--- config.mk ---
export PLATFORM = ihp-sg13g2
export DESIGN_NAME = gpo_pad_ctrl_flat
export DESIGN_NICKNAME = d
export VERILOG_FILES = /design/src/rtl/gpo_pad_ctrl_if.sv /design/src/rtl/gpo_pad_ctrl.sv /design/src/flat_wrapper.sv
export SDC_FILE = /design/constraint.sdc
export NUM_CORES = 1
export LEC_CHECK = 0
export ABC_AREA = 1
export BUFFER_PORTS_ARGS = -buffer_cell sg13g2_buf_2
export CORE_MARGIN = 20
export CORE_UTILIZATION = 39
export DETAILED_ROUTE_END_ITERATION = 16
export GPL_ROUTABILITY_DRIVEN = 1
export HOLD_SLACK_MARGIN = 0.03
export PLACE_DENSITY_LB_ADDON = 0.15
export RECOVER_POWER = 25
export SYNTH_ARGS = -nofsm -noshare
export SYNTH_HDL_FRONTEND = slang
export SYNTH_SLANG_ARGS = --single-unit
export TNS_END_PERCENT = 30
--- constraint.sdc ---
create_clock -name CLK_I -period 1.4 [get_ports CLK_I]
set_input_delay 0.14 -clock CLK_I [delete_from_list [all_inputs] [get_ports CLK_I]]
set_output_delay 0.14 -clock CLK_I [all_outputs]
set_load 0.02 [all_outputs]
--- src/rtl/gpo_pad_ctrl_if.sv ---
// Configuration request channel of the GPO pad controller.
// The requester drives the request fields; the controller returns ready.
interface gpo_pad_ctrl_if;
    logic       CFG_VALID_I;
    logic       CFG_READY_O;
    logic [3:0] CFG_DS_I;
    logic       CFG_SR_I;
    logic       CFG_CO_I;
    logic [1:0] CFG_MODE_I;
    logic       CFG_EN_I;

    modport master (
        output CFG_VALID_I, CFG_DS_I, CFG_SR_I, CFG_CO_I, CFG_MODE_I, CFG_EN_I,
        input  CFG_READY_O
    );

    modport slave (
        input  CFG_VALID_I, CFG_DS_I, CFG_SR_I, CFG_CO_I, CFG_MODE_I, CFG_EN_I,
        output CFG_READY_O
    );
endinterface

--- src/rtl/gpo_pad_ctrl.sv ---
// GPO pad reconfiguration sequencer: tri-states the pad, applies a new drive
// setting, waits for VBIAS when strong drive is requested, then re-enables.
module gpo_pad_ctrl #(
    parameter int unsigned GUARD_CYC = 4,
    parameter int unsigned VB_TO     = 64
) (
    input  logic               CLK_I,
    input  logic               RST_I,
    gpo_pad_ctrl_if.slave      cfg,
    input  logic               DATA_I,
    input  logic               VBIAS_OK_I,
    output logic               DO_O,
    output logic [3:0]         DS_O,
    output logic               SR_O,
    output logic               CO_O,
    output logic               OE_O,
    output logic               ODP_O,
    output logic               ODN_O,
    output logic               BUSY_O,
    output logic               ERR_O
);

    typedef enum logic [2:0] {
        IDLE,
        GOFF,
        APPLY,
        VBWAIT,
        GON
    } state_t;

    localparam logic [7:0] GUARD_LD = 8'(GUARD_CYC);
    localparam logic [7:0] VB_LD    = 8'(VB_TO);

    state_t     state;
    logic [7:0] cnt;
    logic       ready_q;
    logic       vb_m;
    logic       vb_s;
    logic [3:0] cap_ds;
    logic       cap_sr;
    logic       cap_co;
    logic [1:0] cap_mode;
    logic       cap_en;
    logic       drive_ok;

    assign cfg.CFG_READY_O = ready_q & ~RST_I;
    assign drive_ok        = cap_en & (cap_mode != 2'b11);

    always_ff @(posedge CLK_I) begin
        if (RST_I) begin
            vb_m <= 1'b0;
            vb_s <= 1'b0;
            DO_O <= 1'b0;
        end else begin
            vb_m <= VBIAS_OK_I;
            vb_s <= vb_m;
            DO_O <= DATA_I;
        end
    end

    always_ff @(posedge CLK_I) begin
        if (RST_I) begin
            state    <= IDLE;
            cnt      <= '0;
            ready_q  <= 1'b0;
            BUSY_O   <= 1'b0;
            ERR_O    <= 1'b0;
            OE_O     <= 1'b0;
            DS_O     <= '0;
            SR_O     <= 1'b0;
            CO_O     <= 1'b0;
            ODP_O    <= 1'b0;
            ODN_O    <= 1'b0;
            cap_ds   <= '0;
            cap_sr   <= 1'b0;
            cap_co   <= 1'b0;
            cap_mode <= '0;
            cap_en   <= 1'b0;
        end else begin
            case (state)
                IDLE: begin
                    if (cfg.CFG_VALID_I && ready_q) begin
                        cap_ds   <= cfg.CFG_DS_I;
                        cap_sr   <= cfg.CFG_SR_I;
                        cap_co   <= cfg.CFG_CO_I;
                        cap_mode <= cfg.CFG_MODE_I;
                        cap_en   <= cfg.CFG_EN_I;
                        ERR_O    <= 1'b0;
                        OE_O     <= 1'b0;
                        ready_q  <= 1'b0;
                        BUSY_O   <= 1'b1;
                        cnt      <= GUARD_LD;
                        state    <= GOFF;
                    end else begin
                        ready_q <= 1'b1;
                        // strong drive without bias: disable until reconfigured
                        if (OE_O && (DS_O[1:0] != 2'b00) && !vb_s) begin
                            OE_O  <= 1'b0;
                            ERR_O <= 1'b1;
                        end
                    end
                end
                GOFF: begin
                    // acceptance cycle drops OE, then GUARD_CYC guard cycles
                    if (cnt == 8'd0) begin
                        DS_O  <= cap_ds;
                        SR_O  <= cap_sr;
                        CO_O  <= cap_co;
                        ODP_O <= (cap_mode == 2'b01);
                        ODN_O <= (cap_mode == 2'b10);
                        state <= APPLY;
                    end else begin
                        cnt <= cnt - 8'd1;
                    end
                end
                APPLY: begin
                    if (cap_ds[1:0] == 2'b00) begin
                        cnt   <= GUARD_LD;
                        state <= GON;
                    end else begin
                        cnt   <= VB_LD;
                        state <= VBWAIT;
                    end
                end
                VBWAIT: begin
                    if (vb_s) begin
                        cnt   <= GUARD_LD;
                        state <= GON;
                    end else if (cnt <= 8'd1) begin
                        DS_O[1:0] <= 2'b00;
                        ERR_O     <= 1'b1;
                        cnt       <= GUARD_LD;
                        state     <= GON;
                    end else begin
                        cnt <= cnt - 8'd1;
                    end
                end
                GON: begin
                    if (cnt <= 8'd1) begin
                        OE_O    <= drive_ok & ((DS_O[1:0] == 2'b00) | vb_s);
                        if (drive_ok && (DS_O[1:0] != 2'b00) && !vb_s) begin
                            ERR_O <= 1'b1;
                        end
                        BUSY_O  <= 1'b0;
                        ready_q <= 1'b1;
                        state   <= IDLE;
                    end else begin
                        cnt <= cnt - 8'd1;
                    end
                end
                default: begin
                    BUSY_O  <= 1'b0;
                    ready_q <= 1'b0;
                    OE_O    <= 1'b0;
                    state   <= IDLE;
                end
            endcase
        end
    end

endmodule

--- src/flat_wrapper.sv ---
// flat-port wrapper written by rule: the top's interface ports become plain ports
module gpo_pad_ctrl_flat 
#(
    parameter int unsigned GUARD_CYC = 4,
    parameter int unsigned VB_TO     = 64
)
  (CLK_I, RST_I, DATA_I, VBIAS_OK_I, DO_O, DS_O, SR_O, CO_O, OE_O, ODP_O, ODN_O, BUSY_O, ERR_O, cfg_CFG_VALID_I, cfg_CFG_DS_I, cfg_CFG_SR_I, cfg_CFG_CO_I, cfg_CFG_MODE_I, cfg_CFG_EN_I, cfg_CFG_READY_O);
  gpo_pad_ctrl_if cfg_i ();
  input  logic CLK_I;
  input  logic RST_I;
  input  logic DATA_I;
  input  logic VBIAS_OK_I;
  output logic DO_O;
  output logic [3:0] DS_O;
  output logic SR_O;
  output logic CO_O;
  output logic OE_O;
  output logic ODP_O;
  output logic ODN_O;
  output logic BUSY_O;
  output logic ERR_O;
  input wire logic [$bits(cfg_i.CFG_VALID_I)-1:0] cfg_CFG_VALID_I;
  input wire logic [$bits(cfg_i.CFG_DS_I)-1:0] cfg_CFG_DS_I;
  input wire logic [$bits(cfg_i.CFG_SR_I)-1:0] cfg_CFG_SR_I;
  input wire logic [$bits(cfg_i.CFG_CO_I)-1:0] cfg_CFG_CO_I;
  input wire logic [$bits(cfg_i.CFG_MODE_I)-1:0] cfg_CFG_MODE_I;
  input wire logic [$bits(cfg_i.CFG_EN_I)-1:0] cfg_CFG_EN_I;
  output wire logic [$bits(cfg_i.CFG_READY_O)-1:0] cfg_CFG_READY_O;
  assign cfg_i.CFG_VALID_I = cfg_CFG_VALID_I;
  assign cfg_i.CFG_DS_I = cfg_CFG_DS_I;
  assign cfg_i.CFG_SR_I = cfg_CFG_SR_I;
  assign cfg_i.CFG_CO_I = cfg_CFG_CO_I;
  assign cfg_i.CFG_MODE_I = cfg_CFG_MODE_I;
  assign cfg_i.CFG_EN_I = cfg_CFG_EN_I;
  assign cfg_CFG_READY_O = cfg_i.CFG_READY_O;
  gpo_pad_ctrl #(.GUARD_CYC(GUARD_CYC), .VB_TO(VB_TO)) u_core (.CLK_I(CLK_I), .RST_I(RST_I), .cfg(cfg_i), .DATA_I(DATA_I), .VBIAS_OK_I(VBIAS_OK_I), .DO_O(DO_O), .DS_O(DS_O), .SR_O(SR_O), .CO_O(CO_O), .OE_O(OE_O), .ODP_O(ODP_O), .ODN_O(ODN_O), .BUSY_O(BUSY_O), .ERR_O(ERR_O));
endmodule
--- ihp-sg13g2_excerpts/config.mk ---
# From ihp-sg13g2/config.mk (excerpt)
# A value set with ?= is a default, which the design's own settings replace.
export DONT_USE_CELLS += \
sg13g2_lgcp_1 \
sg13g2_sighold \
sg13g2_slgcp_1 \
sg13g2_dfrbp_2
export IO_PLACER_V ?= Metal2
export IO_PLACER_H ?= Metal3
export MIN_ROUTING_LAYER    ?= Metal2
export MAX_ROUTING_LAYER    ?= Metal5
--- ihp-sg13g2_excerpts/tech.lef ---
# From ihp-sg13g2/lef/sg13g2_tech.lef (excerpt)
LAYER Metal2
  TYPE ROUTING ;
  DIRECTION VERTICAL ;
  PITCH 0.48 ;
  WIDTH 0.20 ;
END Metal2
LAYER Metal3
  TYPE ROUTING ;
  DIRECTION HORIZONTAL ;
  PITCH 0.42 ;
  WIDTH 0.20 ;
END Metal3
LAYER Metal4
  TYPE ROUTING ;
  DIRECTION VERTICAL ;
  PITCH 0.48 ;
  WIDTH 0.20 ;
END Metal4
LAYER Metal5
  TYPE ROUTING ;
  DIRECTION HORIZONTAL ;
  PITCH 0.42 ;
  WIDTH 0.20 ;
END Metal5
# From ihp-sg13g2/lef/sg13g2_stdcell.lef (excerpt)
SITE CoreSite
  CLASS CORE ;
  SIZE 0.48 BY 3.78 ;
END CoreSite
--- ihp-sg13g2_excerpts/setRC.tcl ---
# From ihp-sg13g2/setRC.tcl (excerpt)
# Resistance in kohm and capacitance in pF, per um of wire. Final timing uses extracted values instead.
set_layer_rc -layer Metal2 -resistance 2.53519E-03 -capacitance 1.69121E-04
set_layer_rc -layer Metal3 -resistance 1.54329E-03 -capacitance 1.82832E-04
set_layer_rc -layer Metal4 -resistance 6.31424E-04 -capacitance 1.66454E-04
set_layer_rc -layer Metal5 -resistance 6.84051E-04 -capacitance 8.57431E-05
set_wire_rc -signal -resistance 2.07259E-03 -capacitance 1.73072E-04
set_wire_rc -clock -resistance 2.48603E-03 -capacitance 1.44812E-04
--- ihp-sg13g2_excerpts/cells.lib ---
/* Excerpt of the cell library that the flow read, with its values unchanged. Cells: for some kinds
   of gate, the type with the most instances after synthesis of the first run. Some cells of the
   worst setup path after layout of the first run are included. Some of that path's arcs have their
   delay table, in full. The other tables are samples, cut to their first index points. Other cells,
   attributes and tables are omitted. */
/* ihp-sg13g2/lib/sg13g2_stdcell_typ_1p20V_25C.lib */
library (sg13g2_stdcell_typ_1p20V_25C) {
  delay_model : table_lookup;
  capacitive_load_unit (1,pf);
  leakage_power_unit : "1pW";
  time_unit : "1ns";
  voltage_unit : "1V";
  input_threshold_pct_fall : 50;
  input_threshold_pct_rise : 50;
  nom_temperature : 25;
  nom_voltage : 1.2;
  output_threshold_pct_fall : 50;
  output_threshold_pct_rise : 50;
  slew_lower_threshold_pct_fall : 20;
  slew_lower_threshold_pct_rise : 20;
  slew_upper_threshold_pct_fall : 80;
  slew_upper_threshold_pct_rise : 80;
  operating_conditions (sg13g2_stdcell_typ_1p20V_25C) {
    process : 1;
    temperature : 25;
    voltage : 1.2;
  }
  power_lut_template (POWER_7x7ds1) {
    variable_1 : input_transition_time;
    variable_2 : total_output_net_capacitance;
  }
  lu_table_template (TIMING_DELAY_7x7ds1) {
    variable_1 : input_net_transition;
    variable_2 : total_output_net_capacitance;
  }
  power_lut_template (passive_POWER_7x1ds1) {
    variable_1 : input_transition_time;
  }
  cell (sg13g2_a21oi_1) {
    area : 9.072;
    cell_leakage_power : 114.477;
    pin (Y) {
      direction : "output";
      function : "!((A1*A2)+B1)";
    }
    pin (A1) {
      direction : "input";
      capacitance : 0.00301392;
    }
    pin (A2) {
      direction : "input";
      capacitance : 0.00304949;
    }
    pin (B1) {
      direction : "input";
      capacitance : 0.00287829;
    }
  }
  cell (sg13g2_buf_1) {
    area : 7.2576;
    pin (X) {
      direction : "output";
      function : "A";
      timing () {
        related_pin : "A";
        timing_sense : positive_unate;
        timing_type : combinational;
        cell_rise (TIMING_DELAY_7x7ds1) {
          index_1 ("0.0186, 0.0966, 0.174, 0.3294, 0.6408, 1.263, 2.5074");
          index_2 ("0.001, 0.0234, 0.039, 0.0648, 0.108, 0.18, 0.3");
          values ( \
            "0.0497009, 0.115315, 0.158891, 0.230819, 0.350969, 0.551218, 0.884669", \
            "0.0829743, 0.149228, 0.192875, 0.26469, 0.385024, 0.585176, 0.91895", \
            "0.103788, 0.170779, 0.214343, 0.286279, 0.406452, 0.606907, 0.940268", \
            "0.132908, 0.202704, 0.246186, 0.317797, 0.437829, 0.63809, 0.971759", \
            "0.172056, 0.249008, 0.292117, 0.363637, 0.483223, 0.683356, 1.01661", \
            "0.224761, 0.315172, 0.358203, 0.429152, 0.5489, 0.747993, 1.08054", \
            "0.295565, 0.406667, 0.45348, 0.525325, 0.64542, 0.845755, 1.1786" \
          );
        }
      }
    }
    pin (A) {
      direction : "input";
      capacitance : 0.00226339;
    }
  }
  cell (sg13g2_dfrbpq_1) {
    area : 48.9888;
    cell_leakage_power : 510.516;
    pin (Q) {
      direction : "output";
      function : "IQ";
    }
    pin (CLK) {
      direction : "input";
      capacitance : 0.00276968;
      internal_power () {
        rise_power (passive_POWER_7x1ds1) {
          index_1 ("0.0186, 0.0966");
          values ( \
            "0.0110468, 0.0106605" \
          );
        }
      }
    }
    pin (D) {
      direction : "input";
      capacitance : 0.00141962;
    }
    pin (RESET_B) {
      direction : "input";
      capacitance : 0.00508666;
    }
    ff (IQ,IQN) {
      clear : "RESET_B'";
      clocked_on : "CLK";
      next_state : "D";
    }
  }
  cell (sg13g2_nand2_1) {
    area : 7.2576;
    cell_leakage_power : 81.2456;
    pin (Y) {
      direction : "output";
      function : "!(A*B)";
      internal_power () {
        related_pin : "B";
        rise_power (POWER_7x7ds1) {
          index_1 ("0.0186, 0.0966");
          index_2 ("0.001, 0.0234");
          values ( \
            "0.00191815, 0.00206323", \
            "0.00176814, 0.00192937" \
          );
        }
      }
    }
    pin (A) {
      direction : "input";
      capacitance : 0.00288593;
    }
    pin (B) {
      direction : "input";
      capacitance : 0.00297812;
    }
  }
  cell (sg13g2_nand3_1) {
    area : 9.072;
    pin (Y) {
      direction : "output";
      function : "!(A*B*C)";
      timing () {
        related_pin : "B";
        timing_sense : negative_unate;
        timing_type : combinational;
        cell_fall (TIMING_DELAY_7x7ds1) {
          index_1 ("0.0186, 0.0966, 0.174, 0.3294, 0.6408, 1.263, 2.5074");
          index_2 ("0.001, 0.0234, 0.039, 0.0648, 0.108, 0.18, 0.3");
          values ( \
            "0.0533148, 0.188643, 0.281644, 0.435409, 0.692412, 1.12095, 1.83511", \
            "0.0793009, 0.223065, 0.316535, 0.470481, 0.727995, 1.15692, 1.87092", \
            "0.0964369, 0.254611, 0.349713, 0.504202, 0.761771, 1.19054, 1.9057", \
            "0.119542, 0.308527, 0.411013, 0.569884, 0.82877, 1.25777, 1.97299", \
            "0.151558, 0.395689, 0.514605, 0.689952, 0.960926, 1.39386, 2.10871", \
            "0.19783, 0.52577, 0.675432, 0.886294, 1.19177, 1.65365, 2.38264", \
            "0.268195, 0.709684, 0.911292, 1.18024, 1.55747, 2.09096, 2.88425" \
          );
        }
      }
    }
    pin (A) {
      direction : "input";
      capacitance : 0.00287977;
    }
    pin (B) {
      direction : "input";
      capacitance : 0.00300949;
    }
    pin (C) {
      direction : "input";
      capacitance : 0.00297917;
    }
  }
  cell (sg13g2_nor2_1) {
    area : 7.2576;
    cell_leakage_power : 82.9235;
    pin (Y) {
      direction : "output";
      function : "!(A+B)";
    }
    pin (A) {
      direction : "input";
      capacitance : 0.00304068;
    }
    pin (B) {
      direction : "input";
      capacitance : 0.00291906;
    }
  }
}
-- Word-level counts from Yosys, hierarchy flattened
Index checks and enable logic that the tools add are counted.
- flip-flop bits (word level): 35
- input port bits: 14
- word-level logic and storage cells: 103
- output and inout bits: 13
- reduce and logical (&&, ||, !) cells: 24
- equal/unequal tests: 17
- $lt $le $gt $ge: 1
- add/subtract/negate cells: 1
- mux-type cells: 34
- bitwise operators: 6
- operators by type and width (operator ; count):
    $mux W8 ; 5
    $pmux W8 S5 ; 1
    $mux W3 ; 6
    $pmux W3 S5 ; 1
    $mux W1 ; 12
    $pmux W1 S3 ; 4
    $reduce_and A4 Y1 ; 3
    $ne A2 B1 Y1 const B ; 5
    $le A8 B1 Y1 const B ; 1
    $logic_not A8 Y1 ; 1
    $ne A2 B2 Y1 const B ; 4
    $sub A8 B1 Y8 const B ; 1
    $mux W7 ; 1
    $eq A3 B2 Y1 const B ; 2
    $mux W2 ; 3
    $ne A3 B1 Y1 const B ; 2
    $reduce_and A2 Y1 ; 3
    $reduce_and A3 Y1 ; 2
    $reduce_and A6 Y1 ; 1
    $logic_and A1 B1 Y1 ; 5
    $reduce_bool A5 Y1 ; 1
    $logic_not A2 Y1 ; 2
    $pmux W2 S2 ; 1
    $reduce_bool A2 Y1 ; 2
    other kinds (11) ; 14

-- Longest topological paths before layout
Gate-level depths: netlist of the first run.
- word-level depth: 7
- depth in mapped cells: 10
- gate-level depth less buffers: 10

-- Worst setup path before layout of the first run
No wires, ideal clock.
- path kind: reg2reg
- start point: register u_core.cnt[1]
- end point: register u_core.cnt[0]
- setup slack: 406 ps
- data required time: 1281 ps
- setup time: 119 ps
- path buffers: 1
- data arrival time: 875 ps
- period minus slack after synthesis: 994 ps
- cell stages (with the launch flop): 11
- cells stage by stage: dfrbpq_1 -> nor2_1 -> nand2_2 -> nor2_2 -> nand3_1 -> buf_4 -> nand2_2 -> nor2_2 -> nand2_1 -> nand2_1 -> nor2b_2
- cells in the longest elaborated chain, start to end: 4
- elaborated cells on any way between the ends: 8
- classes of those cells: order compare: 1; eq/ne: 2; mux: 3; reduce/logical: 2
- ends and longest elaborated chain (item ; line ; text):
    start: declaration ; gpo_pad_ctrl.sv:35 ; logic [7:0] cnt;
    start signal: assignment ; gpo_pad_ctrl.sv:113 ; cnt <= cnt - 8'd1;
    start signal: assignment ; gpo_pad_ctrl.sv:135 ; cnt <= cnt - 8'd1;
    start signal: assignment ; gpo_pad_ctrl.sv:148 ; cnt <= cnt - 8'd1;
    $le A8 B1 Y1 ; gpo_pad_ctrl.sv:129, gpo_pad_ctrl.sv:139 ;
    $mux W8 ; gpo_pad_ctrl.sv:129 ; end else if (cnt <= 8'd1) begin
    $mux W8 ; gpo_pad_ctrl.sv:126 ; if (vb_s) begin
    $pmux W8 S5 ; gpo_pad_ctrl.sv:80 ; case (state)
Parallel ways exist; a longest one is shown, timed or not.
A chain may end at the register's enable or synchronous reset.

-- Worst setup path in the final report of the first run
- start point: register u_core.cnt[1]
- end point: register u_core.DS_O[2]
- cells in the longest elaborated chain, start to end: 2
- ends and longest elaborated chain (item ; line ; text):
    $logic_not A8 Y1 ; gpo_pad_ctrl.sv:105 ; if (cnt == 8'd0) begin
    $reduce_and A2 Y1 (no source line) ; -- ;
    end signal: assignment ; gpo_pad_ctrl.sv:106 ; DS_O <= cap_ds;
    end: declaration ; gpo_pad_ctrl.sv:13 ; output logic [3:0] DS_O,
Every way passes these cells.

-- Use of the excerpt's cells after synthesis of the first run
- instances and area (cell type ; count ; total area (um^2)):
    nand2_1 ; 56 ; 406.4
    nor2_1 ; 40 ; 290.3
    dfrbpq_1 ; 35 ; 1714.6
    a21oi_1 ; 29 ; 263.1
    nand3_1 ; 12 ; 108.9
    buf_1 ; 2 ; 14.5
    types not in the excerpt (18) ; 77 ; 660.4
    all cells ; 251 ; 3458.2

-- Worst setup path after layout of the first run, arc by arc
With extracted wires. A load is pins plus wire; the timer also models wire resistance, so a delay can differ from the table's value at that load.
- path kind: reg2reg
- clock arrival at the launching flip-flop: 0.2234 ns
- arc by arc (cell type ; arc ; transitions ; input wire delay (ns) ; slew at the input (ns) ; fanout ; load (pF) ; arc delay (ns) ; arrival at the output (ns)):
    dfrbpq_1 ; CLK to Q ; rise to fall ; 0.0000 ; 0.0386 ; 5 ; 0.0184 ; 0.2063 ; 0.4297
    nor2_1 ; A to Y ; fall to rise ; 0.0001 ; 0.0641 ; 1 ; 0.0068 ; 0.0908 ; 0.5206
    nand2_2 ; B to Y ; rise to fall ; 0.0001 ; 0.0767 ; 1 ; 0.0059 ; 0.0630 ; 0.5837
    nor2_2 ; B to Y ; fall to rise ; 0.0000 ; 0.0409 ; 8 ; 0.0342 ; 0.1406 ; 0.7243
    nand3_1 ; B to Y ; rise to fall ; 0.0004 ; 0.1549 ; 2 ; 0.0121 ; 0.1687 ; 0.8934
    buf_4 ; A to X ; fall to fall ; 0.0000 ; 0.1310 ; 4 ; 0.0261 ; 0.1286 ; 1.0220
    inv_4 ; A to Y ; fall to rise ; 0.0005 ; 0.0371 ; 6 ; 0.0216 ; 0.0366 ; 1.0590
    buf_1 ; A to X ; rise to rise ; 0.0002 ; 0.0315 ; 6 ; 0.0277 ; 0.1326 ; 1.1918
    o21ai_1 ; A2 to Y ; rise to fall ; 0.0006 ; 0.1189 ; 1 ; 0.0043 ; 0.0826 ; 1.2751
    a21oi_1 ; B1 to Y ; fall to rise ; 0.0000 ; 0.0601 ; 1 ; 0.0021 ; 0.0654 ; 1.3406
- data arrival time: 1.3406 ns
- data required time: 1.5060 ns
- setup slack: 0.1654 ns

==> results of run 1 <==
-- per-layer routing --
metal	share of wire [%]	vias to the layer above	global-route usage (%)
Metal4	0.91	0	0
Metal3	43	12	8.02
Metal2	56	719	13.2
Metal5	0	-	0
Metal1	-	946	-
-- registers in the layout, summed over array words and instances, names as in the netlist, 2 cells and up --
signal / flops
u_core.DS_O: 4
u_core.state: 3
u_core.cnt: 8
u_core.cap_mode: 2
u_core.cap_ds: 4
-- worst paths after layout --
kind / startpoint / end / slack, ns / cells after the start
worst max register to register: u_core.cnt[1]$_SDFFE_PP0P_ / u_core.DS_O[2]$_SDFFE_PP0P_ / 0.17 / 9
worst max-delay path: u_core.cnt[1]$_SDFFE_PP0P_ / u_core.DS_O[2]$_SDFFE_PP0P_ / 0.17 / 9
worst min register to register: u_core.vb_m$_SDFF_PP0_ / u_core.vb_s$_SDFF_PP0_ / 0.26 / 1
worst min-delay path: VBIAS_OK_I / u_core.vb_m$_SDFF_PP0_ / 0.07 / 2
-- report_power, final --
group	internal, mW	switching, mW
registers	1.71	0.108
logic	0.442	0.813
clock network	0.246	0.238
total	2.39	1.16
-- cell type report --
type	instances	area, um2	area share (%)
inverters	31	178	4.34
tie cells	35	254	6.20
clock inverters	5	27.2	0.664
clock buffers	9	131	3.19
flip-flops and latches	35	1710	41.9
multi-input cells	178	1470	36.0
repair buffers	39	319	7.79
-- critical path, cell delays in order (launching register included) --
cell,delay [ns]
dfrbpq_1,0.21
nor2_1,0.09
nand2_2,0.06
nor2_2,0.14
nand3_1,0.17
buf_4,0.13
inv_4,0.04
buf_1,0.13
o21ai_1,0.08
a21oi_1,0.07
-- synthesized netlist by cell type, drive strengths merged (6+ instances only) --
library cell / n
o21ai: 14
nor3: 7
a21oi: 29
nand2: 59
buf: 6
dfrbpq: 35
nor2b: 7
nand3: 12
nor2: 45
inv: 31
-- stage by stage --
step	power [mW]	setup slack (ns)	instance area (um2)	std cells	hold WS, ns
after global routing	3.81	0.0555	4100	332	0.0437
after detailed placement	3.09	0.0946	3940	317	0.250
final	3.55	0.165	4100	332	0.0671
after floorplan	2.77	0.406	3710	285	0.201
after CTS	3.59	0.0664	4100	331	0.0552
after global placement	3.08	0.147	3940	317	0.248
-- cell families (layout without fill, tap and decap cells) --
logic type | Yosys count | in the layout | share of synthesized area [%]
AOI/OAI and AO/OA | 44 | 44 | 11.6
and+or+nand+nor | 133 | 133 | 30.6
xor gates and xnor gates | 1 | 1 | 0.420
DFF | 35 | 35 | 49.6
other | 1 | 35 | 0.210
buffers and inverters | 37 | 84 | 7.61
-- cells in the final DEF (no fill, tap or decap) --
master / count
nand4_1: 1
inv_2: 2
nor2_2: 5
buf_1: 22
nor4_1: 1
tiehi: 35
nand3_1: 12
nand2_2: 3
nor3_1: 7
a21oi_1: 29
dfrbpq_1: 35
nor2b_1: 6
nor2_1: 40
buf_2: 16
xnor2_1: 1
nand3b_1: 1
nand2_1: 56
inv_4: 1
a22oi_1: 1
buf_4: 10
o21ai_1: 14
inv_1: 33
nor2b_2: 1
==> impl_metrics.py, run 1 <==
metrics = {
    "critical_path": {
        "startpoint_type": "register",
        "crit_arrival_ns": 1.34,
        "crit_type": "reg -> reg",
        "cp_max_fo": 8,
        "required_ns": 1.51,
        "end_kind": "register",
    },
    "routing": {
        "ant_nets": 0,
        "route.metal4.wl_um": 57,
        "routed-wl-metal3_um": 2690,
        "drc": 0,
        "vias": 1677,
        "dr.pass1.iters": 4,
        "route.layer.metal2.wl_um": 3490,
        "via_per_inst": 5.05,
        "avgRoutedWirePerCell_um": 18.8,
        "drt_iter0_markers": 90,
        "wl_um": 6230,
    },
    "synth": {
        "syn_inst": 251,
        "synth_area_leader_cell": "dfrbpq_1",
        "synth_ff_type": "dfrbpq_1",
        "ys_warn_count": 1,
        "ys_seq_elements": 35,
        "netlist-cell-type-count": 24,
        "ys_top_cells_by_area": "dfrbpq_1 50%, nand2_1 12%, nor2_1 8.4%, a21oi_1 7.6%, inv_1 4.4%",
        "yosysSeqAreaShare_pct": 49.6,
        "syn_area_mm2": 0.00346,
        "synth_top_area_share_pct": 49.6,
        "syn_area_per_cell_um2": 13.8,
    },
    "power": {
        "peakVddDrop_mv": 6.90,
        "p_leak_nw": 279,
        "power_density_mw_per_mm2": 867,
    },
    "global_routing": {
        "grt_usage_pct": 5.14,
        "grt_pass1_wl_um": 9910,
        "grt_max_degree": 9,
        "overflow": 0,
        "antenna_found_initial": 0,
        "grt_pass1_vias": 1699,
    },
    "die": {
        "die_w_um": 134,
        "initial_core_util_pct": 40.7,
        "die_y_um": 134,
        "die-area_mm2": 0.0180,
        "rows": 24,
        "core_mm2": 0.00849,
        "nWellTaps": 0,
        "ios": 27,
    },
    "clocking": {
        "cts_buffers": 9,
        "clock_path_buffers": 2,
        "clk_latency_ns": 0.23,
        "clkTransAtPathRegs_ns": 0.04,
        "htreeDepth": 3,
        "clock-sinks": 35,
        "cts_hold_buffers": 0,
        "tritoncts": "done",
        "clockRootBuffer": "buf_4",
        "cts_resized": 0,
        "postCtsSetupRepairBufs": 0,
    },
    "timing": {
        "finalCritPeriodShare_pct": 88.2,
        "finalHoldViolCount": 0,
        "relSlewSlack_pct": 90.3,
        "drv_fanout": 0,
        "maxSlewViolCount": 0,
        "setup_tns_ns": 0,
        "worstMarginPinSlew_ns": 0.242,
        "min_period_ns": 1.23,
        "finalSetupViolCount": 0,
        "fmax_mhz": 810,
        "final.setup_skew_ns": 0.00443,
        "rsz0062_at_grt": "no",
    },
    "placement": {
        "port_buffers": 26,
        "gp_congestion": 0.504,
        "dpl.hpwl_um": 4960,
    },
    "flow_run": {
        "cap_violations": 0,
    },
    "cells_and_area": {
        "area_growth_pct": 18.5,
        "fill_cells": 555,
        "layout.nets": 343,
        "drive_gt1_share_pct": 11.4,
        "n_antenna_cell": 0,
        "final_core_util_pct": 48.2,
    },
    "worst_hold_path": {
        "hold_class": "in -> reg",
    },
    "run_status": {
        "status": "completed",
    },
}
No activity file was read; power rests on OpenSTA's default activity.
==> run 2: changes to the inputs <==
--- a/config.mk
+++ b/config.mk
@@ -7,6 +7,7 @@
 export LEC_CHECK = 0
 export ABC_AREA = 1
 export BUFFER_PORTS_ARGS = -buffer_cell sg13g2_buf_2
+export CAP_MARGIN = 0
 export CORE_MARGIN = 20
 export CORE_UTILIZATION = 39
 export DETAILED_ROUTE_END_ITERATION = 16
==> constraint.sdc (replaced) <==
create_clock -name CLK_I -period 1.25 [get_ports CLK_I]
set_input_delay 0.125 -clock CLK_I [delete_from_list [all_inputs] [get_ports CLK_I]]
set_output_delay 0.125 -clock CLK_I [all_outputs]
set_load 0.02 [all_outputs]
==> run 2 against run 1 <==
  * Maximum frequency up 8.1%
  * Die area stayed put
  * Final cell count is 1.2% higher
  * Largest cell class unchanged
  * Setup slack got worse by 0.057 ns
  * Power grew 15%
  * Critical path depth rose by 2
==> impl_metrics.py, run 2 (same netlist as run 1, synthesis figures left out) <==
metrics = {
    "global_routing": {
        "grt_pass1_vias": 1628,
        "grt_max_degree": 9,
        "grt_pass1_wl_um": 9460,
        "antenna_found_initial": 0,
        "overflow": 0,
        "grt_usage_pct": 4.89,
    },
    "critical_path": {
        "r2r.worst_path.cells": 11,
        "crit_cells": 11,
        "cp_max_fo": 6,
        "slowest_stage": "dfrbpq_1",
        "critPathLaunch": "u_core.cnt[1]$_SDFFE_PP0P_",
        "crit_arrival_ns": 1.25,
        "worst_path_largest_cell_delay_ns": 0.21,
        "path_buf_inv": 2,
        "crit_type": "reg -> reg",
        "r2r_end": "u_core.cnt[6]$_SDFFE_PP0P_",
        "cp_common_cell": "nand2_1",
        "crit_chain": "nor2_1 > nand2_2 > nor2_2 > buf_8 > inv_1 > nand2_1 > nand2_1 > nand2_1 > nand2_1 > nor2_1 > nor2_1",
        "rr_startpoint": "u_core.cnt[1]$_SDFFE_PP0P_",
        "critPathTopFamily": "simple AND/OR/NAND/NOR gates",
        "endpoint": "u_core.cnt[6]$_SDFFE_PP0P_",
        "end_kind": "register",
        "rrSetupSlack_ns": 0.11,
        "required_ns": 1.36,
        "startpoint_type": "register",
    },
    "flow_run": {
        "cap_violations": 0,
    },
    "placement": {
        "post-place-ws_ns": 0.0234,
        "dpl.hpwl_um": 4730,
        "port_buffers": 26,
        "gp_congestion": 0.506,
        "dpl-instance-area_mm2": 0.00396,
        "dp_cells": 318,
    },
    "cells_and_area": {
        "largest_reg_flops": 8,
        "layout_common_cells": "56 x nand2_1, 39 x nor2_1, 35 x dfrbpq_1, 35 x tiehi, 32 x inv_1",
        "design_area_mm2": 0.00417,
        "area_growth_pct": 20.7,
        "largest_register": "u_core.cnt",
        "layout.cells.non_filler": 336,
        "fill_cells": 519,
        "drive_gt1_share_pct": 13.4,
        "largestRegisters": "u_core.cnt x8, u_core.DS_O x4, u_core.cap_ds x4",
        "layout.nets": 347,
        "layout_commonest_cell": "nand2_1",
        "n_antenna_cell": 0,
    },
    "clocking": {
        "htreeDepth": 3,
        "clock-sinks": 35,
        "clockRootBuffer": "buf_4",
        "clock_path_buffers": 2,
        "tritoncts": "done",
        "cts_buffers": 9,
        "clkTransAtPathRegs_ns": 0.04,
        "clk_latency_ns": 0.22,
    },
    "timing": {
        "final.setup_skew_ns": 0.00364,
        "worstMarginPinSlew_ns": 0.219,
        "drv_fanout": 0,
        "finalSetupViolCount": 0,
        "rsz0062_at_grt": "no",
        "fmax_mhz": 876,
        "relSlewSlack_pct": 91.3,
        "maxSlewViolCount": 0,
        "finalHoldViolCount": 0,
        "final.setup.worst_slack_ns": 0.108,
        "min_period_ns": 1.14,
        "finalCritPeriodShare_pct": 91.3,
        "setup_tns_ns": 0,
    },
    "die": {
        "ios": 27,
        "core_mm2": 0.00849,
        "initial_core_util_pct": 40.7,
        "nWellTaps": 0,
        "die_w_um": 134,
        "rows": 24,
        "die-area_mm2": 0.0180,
        "die_y_um": 134,
    },
    "power": {
        "peakVddDrop_mv": 7.25,
        "p_leak_nw": 285,
        "power_density_mw_per_mm2": 975,
    },
    "routing": {
        "vias": 1684,
        "avgRoutedWirePerCell_um": 17.7,
        "via_per_inst": 5.01,
        "dr.pass1.iters": 4,
        "ant_nets": 0,
        "wl_um": 5940,
        "drt_iter0_markers": 55,
        "drc": 0,
    },
    "run_status": {
        "status": "completed",
    },
    "worst_hold_path": {
        "hold_class": "in -> reg",
    },
}
run 2: power breakdown:
part / switching, mW / internal (mW) / total [mW]
sequential: 0.122 / 1.91 / 2.03
clock: 0.265 / 0.275 / 0.541
combinational: 0.915 / 0.582 / 1.50
total: 1.30 / 2.77 / 4.07
run 2: how the worst min path moves through the flow:
stage / cells after the start / endpoint / startpoint / slack, ns
after floorplan: 1 / u_core.ready_q$_SDFFE_PP0P_ / RST_I / 0.19
after global placement: 1 / u_core.vb_s$_SDFF_PP0_ / u_core.vb_m$_SDFF_PP0_ / 0.25
after detailed placement: 1 / u_core.vb_s$_SDFF_PP0_ / u_core.vb_m$_SDFF_PP0_ / 0.25
after CTS: 2 / u_core.DO_O$_SDFF_PP0_ / DATA_I / 0.03
after global routing: 3 / u_core.cap_ds[3]$_SDFFE_PP0P_ / cfg_CFG_DS_I[3] / 0.05
final: 2 / u_core.cnt[7]$_SDFFE_PP0P_ / RST_I / 0.05
run 2: cell type report:
type | instances | area, um2 | share of cell area [%]
Inverter | 31 | 180 | 4.30
Multi-Input combinational cell | 178 | 1480 | 35.4
Sequential cell | 35 | 1710 | 41.1
Timing Repair Buffer | 43 | 390 | 9.35
Clock buffer | 9 | 131 | 3.13
Clock inverter | 5 | 27.2 | 0.652
Tie cell | 35 | 254 | 6.09
run 2: worst reg2reg max path, stage by stage (launching register included):
cell      delay (ns)
dfrbpq_1        0.21
nor2_1          0.09
nand2_2         0.06
nor2_2          0.10
buf_8           0.10
inv_1           0.04
nand2_1         0.04
nand2_1         0.16
nand2_1         0.08
nand2_1         0.05
nor2_1          0.06
nor2_1          0.05
run 2: routing by layer:
layer   track usage (%)  routed length, um
Metal5                0                  0
Metal4                0                207
Metal3             8.08               2650
Metal2             11.9               3080
run 2: through the flow:
step	total power [mW]	utilization (%)	hold slack [ns]
after floorplan	3.11	-	0.186
after global placement	3.46	46.6	0.249
after detailed placement	3.47	46.6	0.250
after CTS	4.03	48.5	0.0326
after global routing	4.35	49.1	0.0454
final	4.07	49.1	0.0544
run 2: timing repair:
action / 4_1_cts / 5_1_grt
setup endpoints to repair: 0 / 13
resized for setup: 0 / 3
hold buffers: 0 / 2
hold endpoints to repair: 0 / 2
setup buffers: 0 / 2
==> run 3: changes to the inputs <==
--- a/config.mk
+++ b/config.mk
@@ -8,6 +8,8 @@
 export ABC_AREA = 1
 export BUFFER_PORTS_ARGS = -buffer_cell sg13g2_buf_2
 export CAP_MARGIN = 0
+export CELL_PAD_IN_SITES_DETAIL_PLACEMENT = 1
+export CELL_PAD_IN_SITES_GLOBAL_PLACEMENT = 1
 export CORE_MARGIN = 20
 export CORE_UTILIZATION = 39
 export DETAILED_ROUTE_END_ITERATION = 16
==> run 3 against run 2 <==
  * Global-route usage rose by 0.78 points
  * Via count rose by 2.1%
  * Die area did not move
  * Combinational power rose by 6%
  * Critical path depth fell by 2
  * Power rose by 3.0%
  * Utilization rose by 0.58 points
  * Clock power rose by 4.6%
  * Setup slack got worse by 0.030 ns
  * Critical path type unchanged
  * Critical endpoint is now u_core.SR_O$_SDFFE_PP0P_
  * Largest power group unchanged
==> impl_metrics.py, run 3 (same netlist as run 1, synthesis figures left out) <==
metrics = {
    "die": {
        "ios": 27,
        "rows": 24,
        "die-area_mm2": 0.0180,
        "die_w_um": 134,
        "nWellTaps": 0,
        "core_mm2": 0.00849,
        "initial_core_util_pct": 40.7,
        "die_y_um": 134,
    },
    "clocking": {
        "tritoncts": "done",
        "clock_path_buffers": 2,
        "clock-sinks": 35,
        "cts_buffers": 9,
        "clk_latency_ns": 0.23,
        "clkTransAtPathRegs_ns": 0.04,
        "htreeDepth": 3,
        "clockRootBuffer": "buf_4",
    },
    "timing": {
        "holdWs_ns": 0.0498,
        "drv_fanout": 0,
        "setup_tns_ns": 0,
        "finalHoldViolCount": 0,
        "fmax_mhz": 853,
        "final.setup_skew_ns": 0.00912,
        "maxSlewViolCount": 0,
        "min_period_ns": 1.17,
        "finalCritPeriodShare_pct": 93.8,
        "relSlewSlack_pct": 90.0,
        "rsz0062_at_grt": "no",
        "worstMarginPinSlew_ns": 0.250,
        "final.setup.worst_slack_ns": 0.0779,
        "finalSetupViolCount": 0,
    },
    "critical_path": {
        "slowest_stage": "dfrbpq_1",
        "crit_chain": "nor2_2 > nand2_2 > nor2_2 > nand3_1 > buf_4 > inv_4 > buf_8 > o21ai_1 > a21oi_1",
        "end_kind": "register",
        "crit_type": "reg -> reg",
        "cp_max_fo": 6,
        "required_ns": 1.35,
        "r2r_end": "u_core.SR_O$_SDFFE_PP0P_",
        "startpoint_type": "register",
        "crit_arrival_ns": 1.28,
        "rr_startpoint": "u_core.cnt[4]$_SDFFE_PP0P_",
        "rrSetupSlack_ns": 0.08,
        "cp_common_cell": "nor2_2",
        "r2r.worst_path.cells": 9,
        "worst_path_largest_cell_delay_ns": 0.22,
        "critPathLaunch": "u_core.cnt[4]$_SDFFE_PP0P_",
        "endpoint": "u_core.SR_O$_SDFFE_PP0P_",
    },
    "routing": {
        "avgRoutedWirePerCell_um": 20.3,
        "dr.pass1.iters": 4,
        "via_per_inst": 5.01,
        "vias": 1719,
        "wl_um": 6970,
        "drc": 0,
        "drt_iter0_markers": 99,
        "ant_nets": 0,
    },
    "cells_and_area": {
        "layout_commonest_cell": "nand2_1",
        "drive_gt1_share_pct": 13.1,
        "largestRegisters": "u_core.cnt x8, u_core.DS_O x4, u_core.cap_ds x4",
        "layout_common_cells": "55 x nand2_1, 38 x nor2_1, 35 x dfrbpq_1, 35 x tiehi, 33 x inv_1",
        "area_growth_pct": 22.1,
        "design_area_mm2": 0.00422,
        "n_antenna_cell": 0,
        "largest_register": "u_core.cnt",
        "largest_reg_flops": 8,
        "final_core_util_pct": 49.7,
        "fill_cells": 647,
        "layout.nets": 354,
    },
    "global_routing": {
        "grt_pass1_wl_um": 11000,
        "grt_usage_pct": 5.66,
        "grt_pass1_vias": 1825,
        "antenna_found_initial": 0,
        "overflow": 0,
        "grt_max_degree": 9,
    },
    "power": {
        "peakVddDrop_mv": 7.70,
        "power_density_mw_per_mm2": 993,
        "p_leak_nw": 244,
    },
    "placement": {
        "post-place-ws_ns": 0.00885,
        "dpl-instance-area_mm2": 0.00398,
        "dpl.hpwl_um": 5520,
        "gp_congestion": 0.506,
        "port_buffers": 26,
    },
    "worst_hold_path": {
        "hold_class": "in -> reg",
    },
    "run_status": {
        "status": "completed",
    },
    "flow_run": {
        "cap_violations": 0,
    },
}
[run 3: cell types whose count changed in the layout (fill, tap and decap cells not counted), sizes merged]
cell         before  now
buf              50   58
dlygate4sd3       2    1
[run 3: layer usage]
metal   up-vias  wire (um)  GRT usage (%)
Metal2      737       4160           15.6
Metal3       10       2760           8.04
Metal4        0         51              0
Metal5        -          0              0
Metal1      972          -              -
[run 3: cell type report]
class / count / area, um2 / share of cell area [%]
multi-input combinational: 178 / 1490 / 35.3
clock inverter: 5 / 27.2 / 0.645
inverter: 31 / 178 / 4.21
timing repair buffer: 50 / 428 / 10.1
sequential: 35 / 1710 / 40.6
tie: 35 / 254 / 6.02
clock buffer: 9 / 131 / 3.09
[run 3: critical path: cells and delay by family, from the launching register on]
kind / cells / cell delay, ns
AND/OR/NAND/NOR: 4 / 0.43
AO/OA/AOI/OAI: 2 / 0.13
flip-flops: 1 / 0.22
buffers and inverters: 3 / 0.25
[run 3: worst min-delay path by stage]
| stage | slack, ns | from | cells past startpoint | endpoint |
|---|---|---|---|---|
| floorplan | 0.19 | RST_I | 1 | u_core.ready_q$_SDFFE_PP0P_ |
| global placement | 0.25 | u_core.vb_m$_SDFF_PP0_ | 1 | u_core.vb_s$_SDFF_PP0_ |
| detailed placement | 0.25 | u_core.vb_m$_SDFF_PP0_ | 1 | u_core.vb_s$_SDFF_PP0_ |
| CTS | 0.04 | DATA_I | 2 | u_core.DO_O$_SDFF_PP0_ |
| global route | 0.03 | VBIAS_OK_I | 2 | u_core.vb_m$_SDFF_PP0_ |
| finish | 0.05 | VBIAS_OK_I | 2 | u_core.vb_m$_SDFF_PP0_ |
[run 3: through the flow]
stage               total power, mW  std cells
floorplan                      3.11        285
global placement               3.52        320
detailed placement             3.56        320
CTS                            4.18        337
global route                   4.49        343
finish                         4.19        343
[run 3: what timing repair did]
item | in CTS | in global routing
endpoints found under the hold margin | 0 | 1
gates resized for setup | 0 | 5
hold buffers | 0 | 1
setup endpoints to repair | 1 | 15
pin swaps | 1 | 4
gates cloned | 0 | 0
setup buffers | 3 | 5
[run 3: power breakdown]
part	internal [mW]	switching, mW
Combinational	0.583	1.00
Clock	0.276	0.290
Sequential	1.91	0.131
Total	2.77	1.42
